## config.mk

```make
export PLATFORM = asap7
export DESIGN_NAME = wrr_grant_sched
export DESIGN_NICKNAME = d
export VERILOG_FILES = /design/src/rtl/wrr_grant_sched.sv
export SDC_FILE = /design/constraint.sdc
export NUM_CORES = 1
export LEC_CHECK = 0
export CAP_MARGIN = 20
export CORE_MARGIN = 1
export CORE_UTILIZATION = 45
export CORNER = BC
export CTS_CLUSTER_DIAMETER = 5
export DETAILED_ROUTE_END_ITERATION = 16
export DONT_BUFFER_PORTS = 1
export PLACE_DENSITY_LB_ADDON = 0.2
export SLEW_MARGIN = 40
export SYNTH_ARGS = -nofsm -noshare
export SYNTH_HDL_FRONTEND = slang
export SYNTH_SLANG_ARGS = --single-unit
```

## constraint.sdc

```tcl
# times in ps, capacitances in fF
create_clock -name clk -period 700 [get_ports clk]
set_input_delay 140 -clock clk [delete_from_list [all_inputs] [get_ports clk]]
set_output_delay 140 -clock clk [all_outputs]
set_load 2 [all_outputs]
```

## src/rtl/wrr_grant_sched.sv

```systemverilog
// Weighted round-robin grant scheduler: per-queue credits reloaded from weights each round,
// largest remaining credit wins. Define WRR_TIE_RR_EN for rotating tie-break (else lowest index wins).
module wrr_grant_sched #(
  parameter int unsigned NUM_CH   = 8,
  parameter int unsigned WEIGHT_W = 4,
  parameter int unsigned ID_W     = $clog2(NUM_CH)
) (
  input  logic                       clk,
  input  logic                       rst,
  input  logic [NUM_CH*WEIGHT_W-1:0] weight,
  input  logic [NUM_CH-1:0]          empty,
  input  logic                       grant_ready,
  output logic                       grant_valid,
  output logic [ID_W-1:0]            grant_id,
  output logic                       round_start
);

  typedef enum logic [1:0] {
    S_IDLE   = 2'd0,
    S_LOAD   = 2'd1,
    S_SELECT = 2'd2,
    S_GRANT  = 2'd3
  } state_e;

  state_e                           state_q, state_d;
  logic [NUM_CH-1:0][WEIGHT_W-1:0]  credit_q, credit_d;
  logic                             grant_valid_q, grant_valid_d;
  logic [ID_W-1:0]                  grant_id_q, grant_id_d;
  logic                             round_start_q, round_start_d;
`ifdef WRR_TIE_RR_EN
  logic [ID_W-1:0]                  rr_ptr_q, rr_ptr_d;
  logic [ID_W-1:0]                  idx;
  int unsigned                      idx_sum;
`endif

  logic [NUM_CH-1:0]                eligible;
  logic [NUM_CH-1:0]                cand;
  logic [ID_W-1:0]                  best_id;
  logic [WEIGHT_W-1:0]              best_cr;

  // Per-queue eligibility (has data and weight) and candidacy (has data and credit)
  always_comb begin
    eligible = '0;
    cand     = '0;
    for (int i = 0; i < NUM_CH; i++) begin
      eligible[i] = !empty[i] && (weight[i*WEIGHT_W +: WEIGHT_W] != '0);
      cand[i]     = !empty[i] && (credit_q[i] != '0);
    end
  end

  // Largest-credit candidate; strict compare keeps the first tied queue in search order
  always_comb begin
    best_id = '0;
    best_cr = '0;
`ifdef WRR_TIE_RR_EN
    idx     = '0;
    idx_sum = '0;
    for (int k = 0; k < NUM_CH; k++) begin
      idx_sum = 32'(rr_ptr_q) + 32'(k);
      if (idx_sum >= NUM_CH) idx_sum = idx_sum - NUM_CH;
      idx = ID_W'(idx_sum);
      if (cand[idx] && (credit_q[idx] > best_cr)) begin
        best_cr = credit_q[idx];
        best_id = idx;
      end
    end
`else
    for (int i = 0; i < NUM_CH; i++) begin
      if (cand[i] && (credit_q[i] > best_cr)) begin
        best_cr = credit_q[i];
        best_id = ID_W'(i);
      end
    end
`endif
  end

  always_comb begin
    state_d       = state_q;
    credit_d      = credit_q;
    grant_valid_d = grant_valid_q;
    grant_id_d    = grant_id_q;
    round_start_d = 1'b0;
`ifdef WRR_TIE_RR_EN
    rr_ptr_d      = rr_ptr_q;
`endif
    case (state_q)
      S_IDLE: begin
        if (|eligible) begin
          state_d       = S_LOAD;
          round_start_d = 1'b1;
        end
      end
      S_LOAD: begin
        credit_d = weight;
        state_d  = S_SELECT;
      end
      S_SELECT: begin
        if (|cand) begin
          grant_id_d    = best_id;
          grant_valid_d = 1'b1;
          state_d       = S_GRANT;
        end else if (|eligible) begin
          state_d       = S_LOAD;
          round_start_d = 1'b1;
        end else begin
          state_d = S_IDLE;
        end
      end
      S_GRANT: begin
        // Only a candidate is granted, so this credit is non-zero
        if (grant_ready) begin
          credit_d[grant_id_q] = credit_q[grant_id_q] - WEIGHT_W'(1);
          grant_valid_d        = 1'b0;
          state_d              = S_SELECT;
`ifdef WRR_TIE_RR_EN
          rr_ptr_d = (grant_id_q == ID_W'(NUM_CH - 1)) ? '0 : grant_id_q + ID_W'(1);
`endif
        end
      end
      default: state_d = S_IDLE;
    endcase
  end

  always_ff @(posedge clk) begin
    if (rst) begin
      state_q       <= S_IDLE;
      credit_q      <= '0;
      grant_valid_q <= 1'b0;
      grant_id_q    <= '0;
      round_start_q <= 1'b0;
`ifdef WRR_TIE_RR_EN
      rr_ptr_q      <= '0;
`endif
    end else begin
      state_q       <= state_d;
      credit_q      <= credit_d;
      grant_valid_q <= grant_valid_d;
      grant_id_q    <= grant_id_d;
      round_start_q <= round_start_d;
`ifdef WRR_TIE_RR_EN
      rr_ptr_q      <= rr_ptr_d;
`endif
    end
  end

  assign grant_valid = grant_valid_q;
  assign grant_id    = grant_id_q;
  assign round_start = round_start_q;

endmodule
```

## asap7_excerpts/config.mk

```make
# From asap7/config.mk (excerpt)
# The design's config.mk overrides what is set with ?=.
export DONT_USE_CELLS          = *x1p*_ASAP7* *xp*_ASAP7*
export DONT_USE_CELLS          += SDF* ICG*
export PLACE_DENSITY ?= 0.60
export MIN_ROUTING_LAYER       ?= M2
export MIN_CLK_ROUTING_LAYER   ?= M4
export MAX_ROUTING_LAYER       ?= M7
```

## asap7_excerpts/tech.lef

```lef
# From asap7/lef/asap7_tech_1x_201209.lef (excerpt)
LAYER M1
  TYPE ROUTING ;
  DIRECTION VERTICAL ;
  PITCH 0.036 ;
  WIDTH 0.018 ;
END M1
LAYER M2
  TYPE ROUTING ;
  DIRECTION HORIZONTAL ;
  WIDTH 0.018 ;
  PITCH 0.045 0.036 ;
END M2
LAYER M3
  TYPE ROUTING ;
  DIRECTION VERTICAL ;
  PITCH 0.036 ;
  WIDTH 0.018 ;
END M3
LAYER M4
  TYPE ROUTING ;
  DIRECTION HORIZONTAL ;
  PITCH 0.048 ;
  WIDTH 0.024 ;
END M4
LAYER M5
  TYPE ROUTING ;
  DIRECTION VERTICAL ;
  PITCH 0.048 ;
  WIDTH 0.024 ;
END M5
LAYER M6
  TYPE ROUTING ;
  DIRECTION HORIZONTAL ;
  PITCH 0.064 ;
  WIDTH 0.032 ;
END M6
LAYER M7
  TYPE ROUTING ;
  DIRECTION VERTICAL ;
  PITCH 0.064 ;
  WIDTH 0.032 ;
  TYPE ROUTING ;
  DIRECTION VERTICAL ;
END M7
# From asap7/lef/asap7sc7p5t_28_R_1x_220121a.lef (excerpt)
SITE asap7sc7p5t
  CLASS CORE ;
  SIZE 0.054 BY 0.270 ;
END asap7sc7p5t
```

## asap7_excerpts/setRC.tcl

```tcl
# From asap7/setRC.tcl (excerpt)
# kohm/um and fF/um, for estimates until the routed wires are extracted.
set_layer_rc -layer M2 -resistance 4.62311E-02 -capacitance 1.84542E-01
set_layer_rc -layer M3 -resistance 3.63251E-02 -capacitance 1.53955E-01
set_layer_rc -layer M4 -resistance 2.03083E-02 -capacitance 1.89434E-01
set_layer_rc -layer M5 -resistance 1.93005E-02 -capacitance 1.71593E-01
set_layer_rc -layer M6 -resistance 1.18619E-02 -capacitance 1.76146E-01
set_layer_rc -layer M7 -resistance 1.25311E-02 -capacitance 1.47030E-01
set_wire_rc -signal -resistance 3.23151E-02 -capacitance 1.73323E-01
set_wire_rc -clock -resistance 5.13971E-02 -capacitance 1.44549E-01
```

## asap7_excerpts/cells.lib

```liberty
/* Excerpt of the cell library that the flow read, with its values unchanged. Cells: for some kinds
   of gate, the type with the most total area after synthesis (run 1). Some cells of the worst setup
   path after layout (run 1) are included. Delay tables are given for some arcs of that path. Units
   and nominal conditions, the same in each file, are given once. Other cells, attributes and tables
   are omitted. */
/* asap7/lib/NLDM/asap7sc7p5t_AO_RVT_FF_nldm_211120.lib.gz */
library (asap7sc7p5t_AO_RVT_FF_nldm_211120) {
  delay_model : table_lookup;
  capacitive_load_unit (1,ff);
  leakage_power_unit : "1pW";
  time_unit : "1ps";
  voltage_unit : "1V";
  nom_temperature : 0;
  nom_voltage : 0.77;
  operating_conditions (PVT_0P77V_0C) {
    process : 1;
    temperature : 0;
    voltage : 0.77;
  }
  lu_table_template (delay_template_7x7_x1) {
    variable_1 : input_net_transition;
    variable_2 : total_output_net_capacitance;
  }
  cell (AO21x1_ASAP7_75t_R) {
    area : 0.08748;
    leakage_power () {
      value : 82.0151;
    }
    pin (Y) {
      direction : output;
      function : "(A1 * A2) + (B)";
      max_capacitance : 46.08;
    }
    pin (A1) {
      direction : input;
      capacitance : 0.620008;
      rise_capacitance : 0.620008;
      fall_capacitance : 0.611597;
    }
    pin (A2) {
      direction : input;
      capacitance : 0.634173;
      rise_capacitance : 0.634173;
      fall_capacitance : 0.634001;
    }
    pin (B) {
      direction : input;
      capacitance : 0.634463;
      rise_capacitance : 0.626818;
      fall_capacitance : 0.634463;
    }
  }
  cell (AO21x2_ASAP7_75t_R) {
    area : 0.10206;
    pin (Y) {
      direction : output;
      function : "(A1 * A2) + (B)";
      max_capacitance : 92.16;
      timing () {
        related_pin : "A1";
        timing_sense : positive_unate;
        timing_type : combinational;
        cell_fall (delay_template_7x7_x1) {
          index_1 ("5, 10, 20, 40, 80, 160, 320");
          index_2 ("1.44, 2.88, 5.76, 11.52, 23.04, 46.08, 92.16");
          values ( \
            "17.4642, 19.9547, 24.0612, 31.2954, 44.8881, 71.6422, 124.978", \
            "18.8676, 21.3542, 25.482, 32.7247, 46.3245, 73.0782, 126.416", \
            "22.0523, 24.496, 28.6071, 35.6786, 49.2784, 76.0168, 129.349", \
            "27.2385, 29.7824, 33.9619, 41.2392, 54.9537, 81.4505, 134.983", \
            "34.4954, 37.1322, 41.4537, 48.817, 62.4868, 89.2844, 142.636", \
            "44.6912, 47.6139, 52.1209, 59.649, 73.3879, 100.202, 153.628", \
            "60.3212, 63.6325, 68.6304, 76.3654, 90.4122, 117.071, 170.518" \
          );
        }
      }
    }
    pin (A1) {
      direction : input;
      capacitance : 0.619635;
      rise_capacitance : 0.619635;
      fall_capacitance : 0.612907;
    }
    pin (A2) {
      direction : input;
      capacitance : 0.635558;
      rise_capacitance : 0.635482;
      fall_capacitance : 0.635558;
    }
    pin (B) {
      direction : input;
      capacitance : 0.635811;
      rise_capacitance : 0.628616;
      fall_capacitance : 0.635811;
    }
  }
}
/* asap7/lib/NLDM/asap7sc7p5t_OA_RVT_FF_nldm_211120.lib.gz */
library (asap7sc7p5t_OA_RVT_FF_nldm_211120) {
  lu_table_template (delay_template_7x7_x1) {
    variable_1 : input_net_transition;
    variable_2 : total_output_net_capacitance;
  }
  cell (OA211x2_ASAP7_75t_R) {
    area : 0.11664;
    leakage_power () {
      value : 109.87;
    }
    pin (Y) {
      direction : output;
      function : "(A1 * B * C) + (A2 * B * C)";
      max_capacitance : 92.16;
      timing () {
        related_pin : "A1";
        timing_sense : positive_unate;
        timing_type : combinational;
        cell_fall (delay_template_7x7_x1) {
          index_1 ("5, 10, 20, 40, 80, 160, 320");
          index_2 ("1.44, 2.88, 5.76, 11.52, 23.04, 46.08, 92.16");
          values ( \
            "22.3442, 25.1284, 29.6738, 37.3822, 51.3795, 78.402, 132.084", \
            "23.382, 26.1797, 30.7215, 38.4405, 52.4282, 79.4527, 133.122", \
            "25.5373, 28.3181, 32.8476, 40.5566, 54.5544, 81.5686, 135.231", \
            "29.6306, 32.4652, 37.0322, 44.7566, 58.7274, 85.7134, 139.375", \
            "35.9326, 38.8888, 43.6299, 51.5342, 65.6721, 92.6947, 146.304", \
            "45.5305, 48.688, 53.6975, 61.8847, 76.2066, 103.418, 157.27", \
            "60.4809, 63.9684, 69.401, 77.8479, 92.7163, 119.754, 173.453" \
          );
        }
      }
    }
    pin (A1) {
      direction : input;
      capacitance : 0.541166;
      rise_capacitance : 0.536639;
      fall_capacitance : 0.541166;
    }
    pin (A2) {
      direction : input;
      capacitance : 0.570419;
      rise_capacitance : 0.570067;
      fall_capacitance : 0.570419;
    }
    pin (B) {
      direction : input;
      capacitance : 0.437017;
      rise_capacitance : 0.437017;
      fall_capacitance : 0.430291;
    }
    pin (C) {
      direction : input;
      capacitance : 0.447261;
      rise_capacitance : 0.447261;
      fall_capacitance : 0.439142;
    }
  }
}
/* asap7/lib/NLDM/asap7sc7p5t_SIMPLE_RVT_FF_nldm_211120.lib.gz */
library (asap7sc7p5t_SIMPLE_RVT_FF_nldm_250407) {
  lu_table_template (delay_template_7x7) {
    variable_1 : input_net_transition;
    variable_2 : total_output_net_capacitance;
  }
  cell (AND3x1_ASAP7_75t_R) {
    area : 0.08748;
    cell_leakage_power : 64.4823;
    leakage_power () {
      value : 64.4823;
    }
    pin (Y) {
      direction : output;
      function : "(A * B * C)";
      max_capacitance : 46.08;
    }
    pin (A) {
      direction : input;
      capacitance : 0.653322;
      rise_capacitance : 0.652422;
      fall_capacitance : 0.653322;
    }
    pin (B) {
      direction : input;
      capacitance : 0.612447;
      rise_capacitance : 0.612447;
      fall_capacitance : 0.601276;
    }
    pin (C) {
      direction : input;
      capacitance : 0.645417;
      rise_capacitance : 0.645417;
      fall_capacitance : 0.633478;
    }
  }
  cell (OR2x2_ASAP7_75t_R) {
    area : 0.08748;
    pin (Y) {
      direction : output;
      function : "(A) + (B)";
      max_capacitance : 92.16;
      timing () {
        related_pin : "B";
        timing_sense : positive_unate;
        timing_type : combinational;
        cell_fall (delay_template_7x7) {
          index_1 ("5, 10, 20, 40, 80, 160, 320");
          index_2 ("1.44, 2.88, 5.76, 11.52, 23.04, 46.08, 92.16");
          values ( \
            "16.225, 18.6723, 22.7741, 29.9902, 43.6245, 70.4818, 124.008", \
            "17.7157, 20.1673, 24.2669, 31.485, 45.1278, 71.9987, 125.53", \
            "20.7449, 23.1828, 27.2918, 34.5244, 48.1613, 75.0262, 128.562", \
            "25.3558, 27.8826, 32.067, 39.4018, 53.0628, 79.912, 133.431", \
            "31.7211, 34.3749, 38.662, 46.0449, 59.873, 86.7579, 140.292", \
            "40.5492, 43.4688, 47.965, 55.4839, 69.2089, 96.2105, 149.902", \
            "53.1257, 56.3535, 61.3534, 69.1992, 83.0302, 109.82, 163.451" \
          );
        }
      }
    }
    pin (A) {
      direction : input;
      capacitance : 0.574119;
      rise_capacitance : 0.561511;
      fall_capacitance : 0.574119;
    }
    pin (B) {
      direction : input;
      capacitance : 0.572042;
      rise_capacitance : 0.572042;
      fall_capacitance : 0.571471;
    }
  }
}
/* asap7/lib/NLDM/asap7sc7p5t_SEQ_RVT_FF_nldm_220123.lib */
library (asap7sc7p5t_SEQ_RVT_FF_nldm_220123) {
  cell (DFFHQNx1_ASAP7_75t_R) {
    area : 0.2916;
    leakage_power () {
      value : 150.698;
    }
    pin (QN) {
      direction : output;
      function : "IQN";
      max_capacitance : 46.08;
    }
    pin (CLK) {
      direction : input;
      capacitance : 0.52201;
      rise_capacitance : 0.517449;
      fall_capacitance : 0.52201;
    }
    pin (D) {
      direction : input;
      capacitance : 0.62135;
      rise_capacitance : 0.62135;
      fall_capacitance : 0.619256;
    }
    ff (IQN,IQNN) {
      clocked_on : "CLK";
      next_state : "!D";
    }
  }
}
```

# Use of the excerpt's cells after synthesis (run 1)
[synth_cell_usage]
columns = ["cell_type", "n", "total_area_um2"]
rows = [
  ["DFFHQNx1", 39, 11.372],
  ["AO21x1", 42, 3.674],
  ["AND3x1", 39, 3.412],
  ["OA211x2", 28, 3.266],
  ["OR2x2", 11, 0.962],
  ["AO21x2", 7, 0.714],
  ["types not in the excerpt (31)", 311, 32.586],
  ["total", 477, 55.987],
]

# Slew, load and delay along the final worst setup path (run 1)
# Loads are pin plus wire capacitance. Wire resistance can move a delay away from a plain table lookup.
[layout_launch]
kind = "input -> register"
port_arrival_ps = 140.0
[layout_arcs]
columns = ["cell_type", "pins", "edges", "wire_delay_in_ps", "in_slew_ps", "fanout", "load_fF", "cell_delay_ps", "t_out_ps"]
rows = [
  ["NOR2x2", "B -> Y", "fall -> rise", 0.7, 2.3, 4, 4.25, 9.0, 149.7],
  ["AOI211x1", "A1 -> Y", "rise -> fall", 0.3, 21.3, 4, 3.97, 27.5, 177.5],
  ["OA211x2", "B -> Y", "fall -> fall", 0.4, 51.7, 2, 1.67, 41.0, 218.9],
  ["AO21x2", "B -> Y", "fall -> fall", 0.1, 12.2, 4, 3.71, 23.3, 242.3],
  ["AO221x2", "B1 -> Y", "fall -> fall", 0.2, 14.7, 4, 3.00, 29.2, 271.6],
  ["OA211x2", "A1 -> Y", "fall -> fall", 0.1, 15.1, 1, 0.71, 23.1, 294.8],
  ["AO21x1", "B -> Y", "fall -> fall", 0.1, 9.3, 2, 1.97, 19.5, 314.3],
  ["OA22x2", "B2 -> Y", "fall -> fall", 0.1, 13.6, 6, 4.20, 25.5, 340.0],
  ["OA211x2", "A2 -> Y", "fall -> fall", 0.5, 16.6, 2, 2.02, 26.7, 367.1],
  ["AO21x1", "B -> Y", "fall -> fall", 0.1, 12.7, 2, 1.75, 19.6, 386.8],
  ["AO221x2", "B1 -> Y", "fall -> fall", 0.2, 12.8, 4, 3.43, 29.3, 416.3],
  ["OA211x2", "A2 -> Y", "fall -> fall", 0.3, 16.2, 1, 0.82, 24.2, 440.8],
  ["AO21x2", "B -> Y", "fall -> fall", 0.1, 9.5, 6, 5.83, 25.6, 466.5],
  ["AO221x2", "A2 -> Y", "fall -> fall", 0.5, 19.9, 5, 4.65, 34.1, 501.1],
  ["AO21x2", "A1 -> Y", "fall -> fall", 0.6, 19.7, 4, 4.32, 26.3, 528.0],
  ["AO21x2", "A1 -> Y", "fall -> fall", 0.2, 15.9, 1, 2.82, 23.0, 551.2],
  ["NAND3x2", "B -> Y", "fall -> rise", 0.2, 11.7, 3, 3.28, 14.2, 565.6],
  ["OAI21x1", "B -> Y", "rise -> fall", 0.4, 20.0, 5, 4.45, 18.2, 584.2],
  ["AO221x1", "A1 -> Y", "fall -> fall", 0.8, 26.6, 1, 0.78, 24.1, 609.1],
  ["OA211x2", "A2 -> Y", "fall -> fall", 0.1, 9.2, 2, 2.51, 25.3, 634.5],
  ["MAJx2", "C -> Y", "fall -> fall", 0.3, 14.1, 1, 0.62, 20.4, 655.2],
  ["OR2x2", "B -> Y", "fall -> fall", 0.0, 7.4, 2, 2.34, 18.4, 673.6],
  ["AOI221x1", "B1 -> Y", "fall -> rise", 0.2, 10.5, 1, 0.69, 10.7, 684.4],
]
[layout_capture]
arrival_time_ps = 684.5
required_ps = 733.7
slack_ps = 49.2

==> results of run 1 <==
==> sequential cells by signal (all words and copies together) (netlist names) <==
register and count:
credit_q 32, grant_id 3, state_q 2, grant_valid 1, round_start 1
==> cells by family after synthesis <==
| logic type | after synthesis |
|---|---|
| compound gates | 200 |
| simple gates | 143 |
| buf+inv | 87 |
| flops | 39 |
| fa+ha+maj | 5 |
| xor+xnor | 3 |
==> cells in the final DEF, fill, tap and decap left out, drive strengths merged <==
cell     instances
OA31             1
NAND3            2
AOI21            7
AND3            39
OA22            14
AND2             3
AO22             8
BUF              9
OA21            22
AO21            49
AND4            11
XNOR2            3
AO31             2
AOI221           6
AO32             1
AOI211           7
OR2             12
OAI22            8
CKINVDC          1
OR3             13
OAI21           14
DFFHQN          39
AOI22            2
OR4              9
OA211           28
NAND2           34
NOR2            18
NOR3             2
AO221           26
MAJ              5
AO211            5
INV             61
==> layout make-up <==
type | count | area, sq um
clock buffers | 6 | 0.948
clock inverters | 2 | 0.394
fillers | 638 | 65.5
inverters | 60 | 2.62
multi-input cells | 351 | 39.7
flip-flops and latches | 39 | 11.4
well taps | 82 | 2.39
repair buffers | 3 | 0.262
==> metal layers <==
layer / track usage (%) / vias up
M4: 3.82 / 41
M2: 23.5 / 2511
M5: 2.33 / 0
M7: 0 / -
M3: 20.1 / 377
M6: 0 / 0
M1: - / 1750
==> worst paths after layout <==
path	end	slack, ps	cells after the start
setup / recovery	grant_id[1]$_SDFFE_PP0P_	49	23
hold / removal	grant_valid$_SDFFE_PP0P_	47	2
setup reg to reg	grant_id[1]$_SDFFE_PP0P_	73	23
hold reg to reg	grant_valid$_SDFFE_PP0P_	47	2
==> worst min-delay path: cells and delay by family, from the launching register on <==
kind | cells | cell delay [ps]
DFF | 1 | 41
AOI/OAI and AO/OA | 2 | 20
==> power groups by stage <==
stage                     registers, mW  clock network [mW]  logic [mW]
after floorplan                   0.112                   0       0.194
after global placement            0.124                   0       0.202
after detailed placement          0.124                   0       0.202
after CTS                         0.121              0.0736       0.203
after global routing              0.122              0.0764       0.212
final                             0.121              0.0728       0.206
==> per-stage QoR <==
step | total power, mW | TNS [ps]
floorplan | 0.307 | -3.50
global route | 0.411 | 0
CTS | 0.398 | 0
finish | 0.400 | 0
global placement | 0.326 | 0
detailed placement | 0.326 | 0
==> summary.txt, run 1 <==
Yosys
  – Synth Flop Type: DFFHQNx1
  – Post-synthesis adder-cell area fraction: between 1 and 1.5%
  – Synth Cell Area: 56.0 sq um
  – Compound-Gate Fraction of Synth Area: between 40 and 50%
  – Async SR Flop Fraction: 0%
  – Post-synthesis cell type count: 37
  – Area leader, netlist: DFFHQNx1
  – Net count after synthesis: between 500 and 600
  – Largest family of logic cells by synthesized area: compound AO/OA/AOI/OAI gates
  – Largest cells by area after synthesis: DFFHQNx1 20%, AO21x1 6.6%, AND3x1 6.1%
  – Register area share after synthesis: around a fifth
  – Syn Area/Cell: around 0.12 sq um
  – Synthesized flop and latch total: 39
  – Top-count cell post-synth: INVx1
  – Synth top cells by count: 60 x INVx1, 42 x AO21x1, 39 x AND3x1, 39 x DFFHQNx1, 34 x NAND2x1
  – Yosys top cell area share: approximately a fifth
  – YS warnings: 1
  – XOR/XNOR Fraction of Synth Area: less than 1%
  – Cells after synthesis: 477
  – Simple-gate portion of the synthesized area: 23.9%

Global routing
  – Largest net degree at the start of global routing: 38
  – Wire length of the first global-routing pass: around 2300 um
  – GRT overflow: 0
  – Global Route Usage Sum: about a tenth
  – Vias in the first global route: just over 4k

Setup path
  – Most frequent CP cell: OA211x2
  – CP max stage delay: ~41 ps
  – CP max FO: 9
  – CP Launch Type: primary input
  – Crit end category: flip-flop
  – Crit-path leading delay family: compound AO/OA/AOI/OAI gates
  – Critical path class: in2reg
  – WP buf/inv: 0
  – Worst path cell trace: NOR2x2 > AOI211x1 > OA211x2 > AO21x2 > AO221x2 > OA211x2 > AO21x1 > OA22x2 > OA211x2 > AO21x1 > AO221x2 > OA211x2 > AO21x2 > AO221x2 > AO21x2 > AO21x2 > NAND3x2 > OAI21x1 > AO221x1 > OA211x2 > MAJx2 > OR2x2 > AOI221x1
  – Crit path from: empty[0]
  – Reg-to-reg startpoint: credit_q[7]$_SDFFE_PP0P_
  – CP arrival: 684 ps
  – Critical-path top delay cell: OA211x2
  – WP data required: roughly 730 ps

STA
  – FMAX: 1540 MHz
  – Hold WS: 47.4 ps
  – Clock Skew: ~3 ps
  – Slew Limit Fails: 0
  – Actual slew at the worst max-slew pin: about 140 ps
  – Final Hold Fails: 0
  – Slew headroom: a little under three fifths
  – Worst Setup Slack, final: a little under 50 ps
  – Final period util: 93.0%
  – Tmin final: ~650 ps
  – RSZ-0062 raised after global routing: no
  – Setup violators final: 0

Die
  – Die height: ~13 um
  – Initial Util: 45.5%
  – Core Area: approximately 120 sq um
  – Boundary Pins: 48
  – Row count: 41
  – Die Wd: 13.2 um
  – Die area: 173 sq um

Clock tree
  – Clk root buf: BUFx4
  – Clock slew at reported path FFs: slightly above 20 ps
  – Skew-Pair Late Insertion Delay: 45 ps
  – Clk sink count: 39
  – H-tree depth: 2
  – Clock buffer depth: 2
  – TritonCTS Buffers: 5
  – Post-CTS Hold Buffers: 0
  – Post-CTS Resized: 0
  – Post-CTS setup buffers: 0
  – CTS tree: done

Placement
  – Placed Cells: roughly 540
  – Final HPWL DP: 1110 um
  – Pre-CTS setup slack: ~8.1 ps
  – Placed Area: roughly 56 sq um
  – Placer Congestion: 0.574
  – Port buffer count: 0

Layout
  – Non-Filler Instances: ~540
  – Post-layout util: 46.8%
  – Final Instance Area: just under 60 sq um
  – Fraction of layout cells with a size suffix above 1: between 20% and 30%
  – Layout area overhead: 2.97%
  – NumNets Final: 503
  – Antenna Cells: 0

Power and ir drop
  – Gate power share: about half
  – Sw Ratio: a little over two fifths
  – LEAKAGE: approximately 33 nW
  – Internal power: approximately 0.23 mW
  – Clk pwr share: between 10% and 20%
  – Peak supply drop: about 2.0 mV
  – Psw: around 0.17 mW
  – PD cells: around 6900 nW/um^2
  – Reg power frac: 30.4%

Drt
  – DRT antenna net count: 0
  – Vias per cell: between 8 and 9
  – Routed length on M3: ~700 um
  – DRT iter0 DRCs: about 130
  – DR WL/cell: roughly 2.7 um
  – Final wirelength: 1490 um
  – Routed wl M4: just under 200 um
  – DR DRC count: 0
  – Routed vias: between 4k and 5k
  – M2 wire length: between 500 and 600 um
  – Drt first pass iters: 5
  – Max Used Layer: M5

Worst hold path
  – Worst hold start: grant_valid$_SDFFE_PP0P_
  – Min-delay worst type: reg2reg

Job
  – Max_cap viols: 0

Outcome
  – Status: completed
Note: power is estimated with default switching activity, not from simulation.
==> run 2: changes to the inputs <==
- CORE_UTILIZATION: 45 -> 58
==> run 2 against run 1 <==
Effect of this change:
- maximum frequency down 0.47%
- sequential share of layout area up 0.30 points
- sequential power about the same
- largest power group unchanged
- critical path type unchanged
- cell count down 1.8%
- non-clock buffer count unchanged
- clock skew up 1.7 ps
==> summary.txt, run 2 (synthesis results as in run 1) <==
Worst hold path
  – Worst hold stages: 2 (unchanged)
  – Min-delay worst type: reg2reg (unchanged)
  – WHS Endpoint: grant_valid$_SDFFE_PP0P_ (unchanged)
  – Worst hold start: grant_valid$_SDFFE_PP0P_ (unchanged)

Setup path
  – Reg2reg end: grant_id[1]$_SDFFE_PP0P_ (unchanged)
  – CP arrival: 685 ps (was 684 ps)
  – Most frequent CP cell: OA211x2 (unchanged)
  – Worst path cell trace: NOR2x2 > AOI211x1 > OA211x2 > AO21x2 > AO221x2 > OA211x2 > AO21x1 > OA22x2 > OA211x2 > AO21x1 > AO221x2 > OA211x2 > AO21x2 > AO221x2 > AO21x2 > AO21x2 > NAND3x2 > OAI21x1 > OR2x2 > OA211x2 > MAJx2 > OR2x2 > AOI221x1 (was NOR2x2 > AOI211x1 > OA211x2 > AO21x2 > AO221x2 > OA211x2 > AO21x1 > OA22x2 > OA211x2 > AO21x1 > AO221x2 > OA211x2 > AO21x2 > AO221x2 > AO21x2 > AO21x2 > NAND3x2 > OAI21x1 > AO221x1 > OA211x2 > MAJx2 > OR2x2 > AOI221x1)
  – Critical path class: in2reg (unchanged)
  – CP max stage delay: 41 ps (about the same)
  – Worst R2R Setup Slack: 71 ps (was 73 ps)
  – CP max FO: 9 (unchanged)
  – CP Launch Type: primary input (unchanged)
  – Reg-to-reg startpoint: credit_q[7]$_SDFFE_PP0P_ (unchanged)
  – WP buf/inv: 0 (unchanged)
  – Crit end category: flip-flop (unchanged)
  – Crit-path leading delay family: compound AO/OA/AOI/OAI gates (unchanged)
  – WP data required: 731 ps (was 734 ps)
  – Critical-path top delay cell: OA211x2 (unchanged)
  – Register-to-Register Path Depth: 23 (unchanged)

Layout
  – Fillers: 513 (was 638)
  – Final Instance Area: 56.8 sq um (was 57.6 sq um)
  – Commonest cells after routing, fill and taps aside: 60 x INVx1, 42 x AO21x1, 39 x AND3x1, 39 x DFFHQNx1, 34 x NAND2x1 (unchanged)
  – NumNets Final: 503 (unchanged)
  – Largest register by flop count: credit_q (unchanged)
  – Layout area overhead: 1.43% (was 2.97%)
  – Most common cell after layout, fill and taps aside: INVx1 (unchanged)
  – Max FFs per register: 32 (unchanged)
  – Antenna Cells: 0 (unchanged)
  – Fraction of layout cells with a size suffix above 1: 25.6% (unchanged)

STA
  – Final period util: 93.4% (was 93.0%)
  – Worst Setup Slack, final: 46.1 ps (was 49.2 ps)
  – RSZ-0062 raised after global routing: no (unchanged)
  – Setup violators final: 0 (unchanged)
  – Slew Limit Fails: 0 (unchanged)
  – Final Hold Fails: 0 (unchanged)
  – Clock Skew: 4.69 ps (was 2.99 ps)
  – FMAX: 1530 MHz (was 1540 MHz)
  – Slew headroom: 59.3% (was 56.8%)
  – Tmin final: 654 ps (was 651 ps)
  – Actual slew at the worst max-slew pin: 130 ps (was 138 ps)
  – Final TNS setup: 0 ps (unchanged)

Clock tree
  – Post-CTS Hold Buffers: 0 (unchanged)
  – Clock slew at reported path FFs: 31 ps (was 21 ps)
  – H-tree depth: 2 (unchanged)
  – Post-CTS setup buffers: 0 (unchanged)
  – CTS tree: done (unchanged)
  – TritonCTS Buffers: 5 (unchanged)
  – Clk root buf: BUFx2 (was BUFx4)
  – Post-CTS Resized: 0 (unchanged)
  – Skew-Pair Late Insertion Delay: 43 ps (was 45 ps)
  – Clock buffer depth: 2 (unchanged)
  – Clk sink count: 39 (unchanged)

Drt
  – DRT iter0 DRCs: 156 (was 133)
  – Final wirelength: 1390 um (was 1490 um)
  – DR DRC count: 0 (unchanged)
  – Vias per cell: 8.78 (was 8.62)
  – DR WL/cell: 2.61 um (was 2.74 um)
  – Drt first pass iters: 4 (was 5)
  – DRT antenna net count: 0 (unchanged)
  – Routed vias: 4679 (unchanged)

Placement
  – Pre-CTS setup slack: 7.25 ps (was 8.10 ps)
  – Port buffer count: 0 (unchanged)
  – Placed Area: 56.0 sq um (was 56.3 sq um)
  – Final HPWL DP: 1050 um (was 1110 um)
  – Placer Congestion: 0.602 (was 0.574)

Power and ir drop
  – PD cells: 6680 nW/um^2 (was 6940 nW/um^2)
  – Peak supply drop: 2.41 mV (was 2.02 mV)
  – LEAKAGE: 33.1 nW (was 33.5 nW)

Global routing
  – Wire length of the first global-routing pass: 2090 um (was 2250 um)
  – M3 Use GR: 23.6% (was 20.1%)
  – Vias in the first global route: 4045 (was 4155)
  – M4 usage: 3.26% (was 3.82%)
  – Largest net degree at the start of global routing: 38 (unchanged)
  – Grt M2 use: 28.5% (was 23.5%)
  – GRT busiest layer: M2 (unchanged)
  – Global Route Usage Sum: 12.0% (was 10.2%)
  – GRT overflow: 0 (unchanged)

Die
  – Row count: 36 (was 41)
  – Initial Util: 58.9% (was 45.5%)
  – Die Wd: 11.8 um (was 13.2 um)
  – Core Area: 95.0 sq um (was 123 sq um)
  – Die height: 11.8 um (was 13.2 um)
  – Boundary Pins: 48 (unchanged)
  – Die area: 140 sq um (was 173 sq um)

Job
  – Max_cap viols: 0 (unchanged)

Outcome
  – Status: completed (unchanged)
run 2: cell types whose count changed in the layout (fill, tap and decap cells not counted), sizes merged:
cell and change:
CKINVDC -1, INV +1
run 2: stage by stage:
stage               power (mW)  utilization [%]  instances  hold WS, ps
floorplan                0.307                -        477         44.2
CTS                      0.376             59.8        533         46.7
global route             0.389             59.8        533         47.3
detailed placement       0.325             59.0        525         45.6
finish                   0.379             59.8        533         47.2
global placement         0.323             59.0        525         45.4
run 2: worst max-delay path by stage:
stage             start                  endpoint  slack [ps]  cells after the start
5_1_grt        empty[0]  grant_id[2]$_SDFFE_PP0P_          35                     23
3_3_place_gp   empty[0]  grant_id[1]$_SDFFE_PP0P_          14                     23
2_1_floorplan  empty[0]  grant_id[1]$_SDFFE_PP0P_          -2                     25
6_report       empty[0]  grant_id[1]$_SDFFE_PP0P_          46                     23
3_5_place_dp   empty[0]  grant_id[2]$_SDFFE_PP0P_           7                     23
4_1_cts        empty[0]  grant_id[1]$_SDFFE_PP0P_          50                     23
run 2: worst reg2reg max path, stage by stage, from the launching register on:
cell      delay, ps
DFFHQNx1         61
AND4x1           33
AOI211x1         18
OA211x2          42
AO21x2           23
AO221x2          30
OA211x2          23
AO21x1           20
OA22x2           25
OA211x2          27
AO21x1           19
AO221x2          29
OA211x2          24
AO21x2           26
AO221x2          35
AO21x2           27
AO21x2           24
NAND3x2          15
OAI21x1          19
OR2x2            20
OA211x2          30
MAJx2            21
OR2x2            18
AOI221x1         11
run 2: area by class of cell:
type	instances	area (sq um)	area share (%)
clock buffer	6	0.598	1.05
clock inverter	2	0.175	0.308
inverter	60	2.62	4.62
multi-input combinational	351	39.7	69.8
sequential	39	11.4	20.0
tap	72	2.10	3.70
timing repair buffer	3	0.262	0.462
run 2: per-layer routing:
metal  vias up  wire [um]
M7           -          0
M6           0          0
M5           0         46
M4          44        196
M3         376        650
M2        2509        499
M1        1750          -
run 2: power by group:
part           internal (mW)  switching [mW]
sequential            0.0990          0.0225
clock                 0.0216          0.0328
combinational         0.0935           0.110
==> run 3: changes to the inputs <==
- RECOVER_POWER: not set -> 50
==> run 3 against run 2 <==
Effect of this change:
- clock power about the same
- via count rose by 0.30%
- sequential share of layout area is essentially flat
- clock-buffer cell count stayed put
- register-to-register slack is essentially flat
- final area shrank 0.15%
- total power shrank 0.12%
- core utilization is 0.092 points lower
- combinational power about the same
- largest power group unchanged
==> summary.txt, run 3 (synthesis results as in run 1) <==
Drt
  – DR DRC count: 0 (unchanged)
  – Routed wl M4: 196 um (unchanged)
  – Vias per cell: 8.80 (was 8.78)
  – Routed length on M3: 649 um (was 650 um)
  – DRT antenna net count: 0 (unchanged)
  – Final wirelength: 1390 um (about the same)
  – DR WL/cell: 2.61 um (about the same)
  – DRT iter0 DRCs: 151 (was 156)
  – Drt first pass iters: 4 (unchanged)
  – M2 wire length: 500 um (was 499 um)
  – Routed vias: 4693 (was 4679)

Placement
  – Port buffer count: 0 (unchanged)
  – Placed Cells: 525 (unchanged)
  – Placer Congestion: 0.602 (unchanged)
  – Final HPWL DP: 1050 um (unchanged)

Clock tree
  – Post-CTS setup buffers: 0 (unchanged)
  – H-tree depth: 2 (unchanged)
  – Clock buffer depth: 2 (unchanged)
  – Post-CTS Hold Buffers: 0 (unchanged)
  – TritonCTS Buffers: 5 (unchanged)
  – Clk root buf: BUFx2 (unchanged)
  – Post-CTS Resized: 0 (unchanged)
  – CTS tree: done (unchanged)
  – Skew-Pair Late Insertion Delay: 42 ps (was 43 ps)
  – Clk sink count: 39 (unchanged)
  – Clock slew at reported path FFs: 31 ps (about the same)

Die
  – Core Area: 95.0 sq um (unchanged)
  – Die height: 11.8 um (unchanged)
  – Row count: 36 (unchanged)
  – Boundary Pins: 48 (unchanged)
  – Die area: 140 sq um (unchanged)
  – Initial Util: 58.9% (unchanged)
  – Die Wd: 11.8 um (unchanged)

STA
  – Clock Skew: 4.72 ps (was 4.69 ps)
  – Tmin final: 655 ps (was 654 ps)
  – Slew headroom: 59.4% (was 59.3%)
  – Setup violators final: 0 (unchanged)
  – RSZ-0062 raised after global routing: no (unchanged)
  – FMAX: 1530 MHz (about the same)
  – Final Hold Fails: 0 (unchanged)
  – Final period util: 93.5% (was 93.4%)
  – Actual slew at the worst max-slew pin: 130 ps (about the same)
  – Slew Limit Fails: 0 (unchanged)

Power and ir drop
  – PD cells: 6680 nW/um^2 (about the same)
  – PnR Total Power: 0.379 mW (about the same)
  – LEAKAGE: 32.9 nW (was 33.1 nW)
  – Peak supply drop: 2.40 mV (was 2.41 mV)

Layout
  – Max FFs per register: 32 (unchanged)
  – Layout area overhead: 1.28% (was 1.43%)
  – Most common cell after layout, fill and taps aside: INVx1 (unchanged)
  – NumNets Final: 503 (unchanged)
  – Antenna Cells: 0 (unchanged)
  – Commonest cells after routing, fill and taps aside: 60 x INVx1, 42 x AO21x1, 39 x AND3x1, 39 x DFFHQNx1, 34 x NAND2x1 (unchanged)
  – Non-Filler Instances: 533 (unchanged)
  – Fraction of layout cells with a size suffix above 1: 25.6% (unchanged)
  – Largest register by flop count: credit_q (unchanged)

Setup path
  – Critical-path top delay cell: OA211x2 (unchanged)
  – WP data required: 731 ps (about the same)
  – CP max FO: 9 (unchanged)
  – CP max stage delay: 41 ps (about the same)
  – CP Launch Type: primary input (unchanged)
  – Worst path cell trace: NOR2x2 > AOI211x1 > OA211x2 > AO21x2 > AO221x2 > OA211x2 > AO21x1 > OA22x2 > OA211x2 > AO21x1 > AO221x2 > OA211x2 > AO21x2 > AO221x2 > AO21x2 > AO21x2 > NAND3x2 > OAI21x1 > OR2x2 > OA211x2 > MAJx2 > OR2x2 > AOI221x1 (unchanged)
  – CP arrival: 685 ps (about the same)
  – Crit end category: flip-flop (unchanged)
  – Critical path class: in2reg (unchanged)
  – Most frequent CP cell: OA211x2 (unchanged)

Global routing
  – Global Route Usage Sum: 12.0% (unchanged)
  – Vias in the first global route: 4045 (unchanged)
  – Wire length of the first global-routing pass: 2090 um (unchanged)
  – GRT overflow: 0 (unchanged)
  – Largest net degree at the start of global routing: 38 (unchanged)

Outcome
  – Status: completed (unchanged)

Worst hold path
  – Min-delay worst type: reg2reg (unchanged)

Job
  – Max_cap viols: 0 (unchanged)
-- run 3: power by group --
part,switching (mW),internal [mW]
Combinational,0.110,0.0930
Clock,0.0329,0.0216
Sequential,0.0225,0.0990
Total,0.165,0.214
-- run 3: area by class of cell --
cell class                 instances  area [sq um]
inverter                          60          2.62
clock inverter                     2         0.175
fill                             514          38.3
sequential                        39          11.4
tap                               72          2.10
multi-input combinational        351          39.6
timing repair buffer               3         0.262
clock buffer                       6         0.598
-- run 3: worst paths after layout --
check | start | to | slack (ps) | depth (start not counted)
setup / recovery | empty[0] | grant_id[1]$_SDFFE_PP0P_ | 45 | 23
hold / removal | grant_valid$_SDFFE_PP0P_ | grant_valid$_SDFFE_PP0P_ | 47 | 2
setup reg to reg | credit_q[7]$_SDFFE_PP0P_ | grant_id[1]$_SDFFE_PP0P_ | 71 | 23
hold reg to reg | grant_valid$_SDFFE_PP0P_ | grant_valid$_SDFFE_PP0P_ | 47 | 2
-- run 3: routing by layer --
metal | vias up | track usage, % | share of wire (%)
M1 | 1750 | - | -
M2 | 2529 | 28.5 | 36
M3 | 373 | 23.6 | 47
M4 | 41 | 3.26 | 14
M5 | 0 | 2.89 | 3.2
M6 | 0 | 0 | 0
M7 | - | 0 | 0
-- run 3: stage by stage --
step | util, % | instance area (sq um) | worst slack, ps | hold slack [ps] | TNS, ps
2_1_floorplan | - | 56.1 | -1.66 | 44.2 | -3.50
3_3_place_gp | 59.0 | 56.0 | 13.5 | 45.4 | 0
3_5_place_dp | 59.0 | 56.0 | 7.25 | 45.6 | 0
4_1_cts | 59.8 | 56.8 | 50.3 | 46.7 | 0
5_1_grt | 59.7 | 56.7 | 34.8 | 47.3 | 0
6_report | 59.7 | 56.7 | 45.3 | 47.2 | 0
-- run 3: worst max-delay path: cells and delay by family --
| family | cells | cell delay, ps |
|---|---|---|
| compound gates | 18 | 457 |
| simple gates | 4 | 62 |
| fa+ha+maj | 1 | 20 |
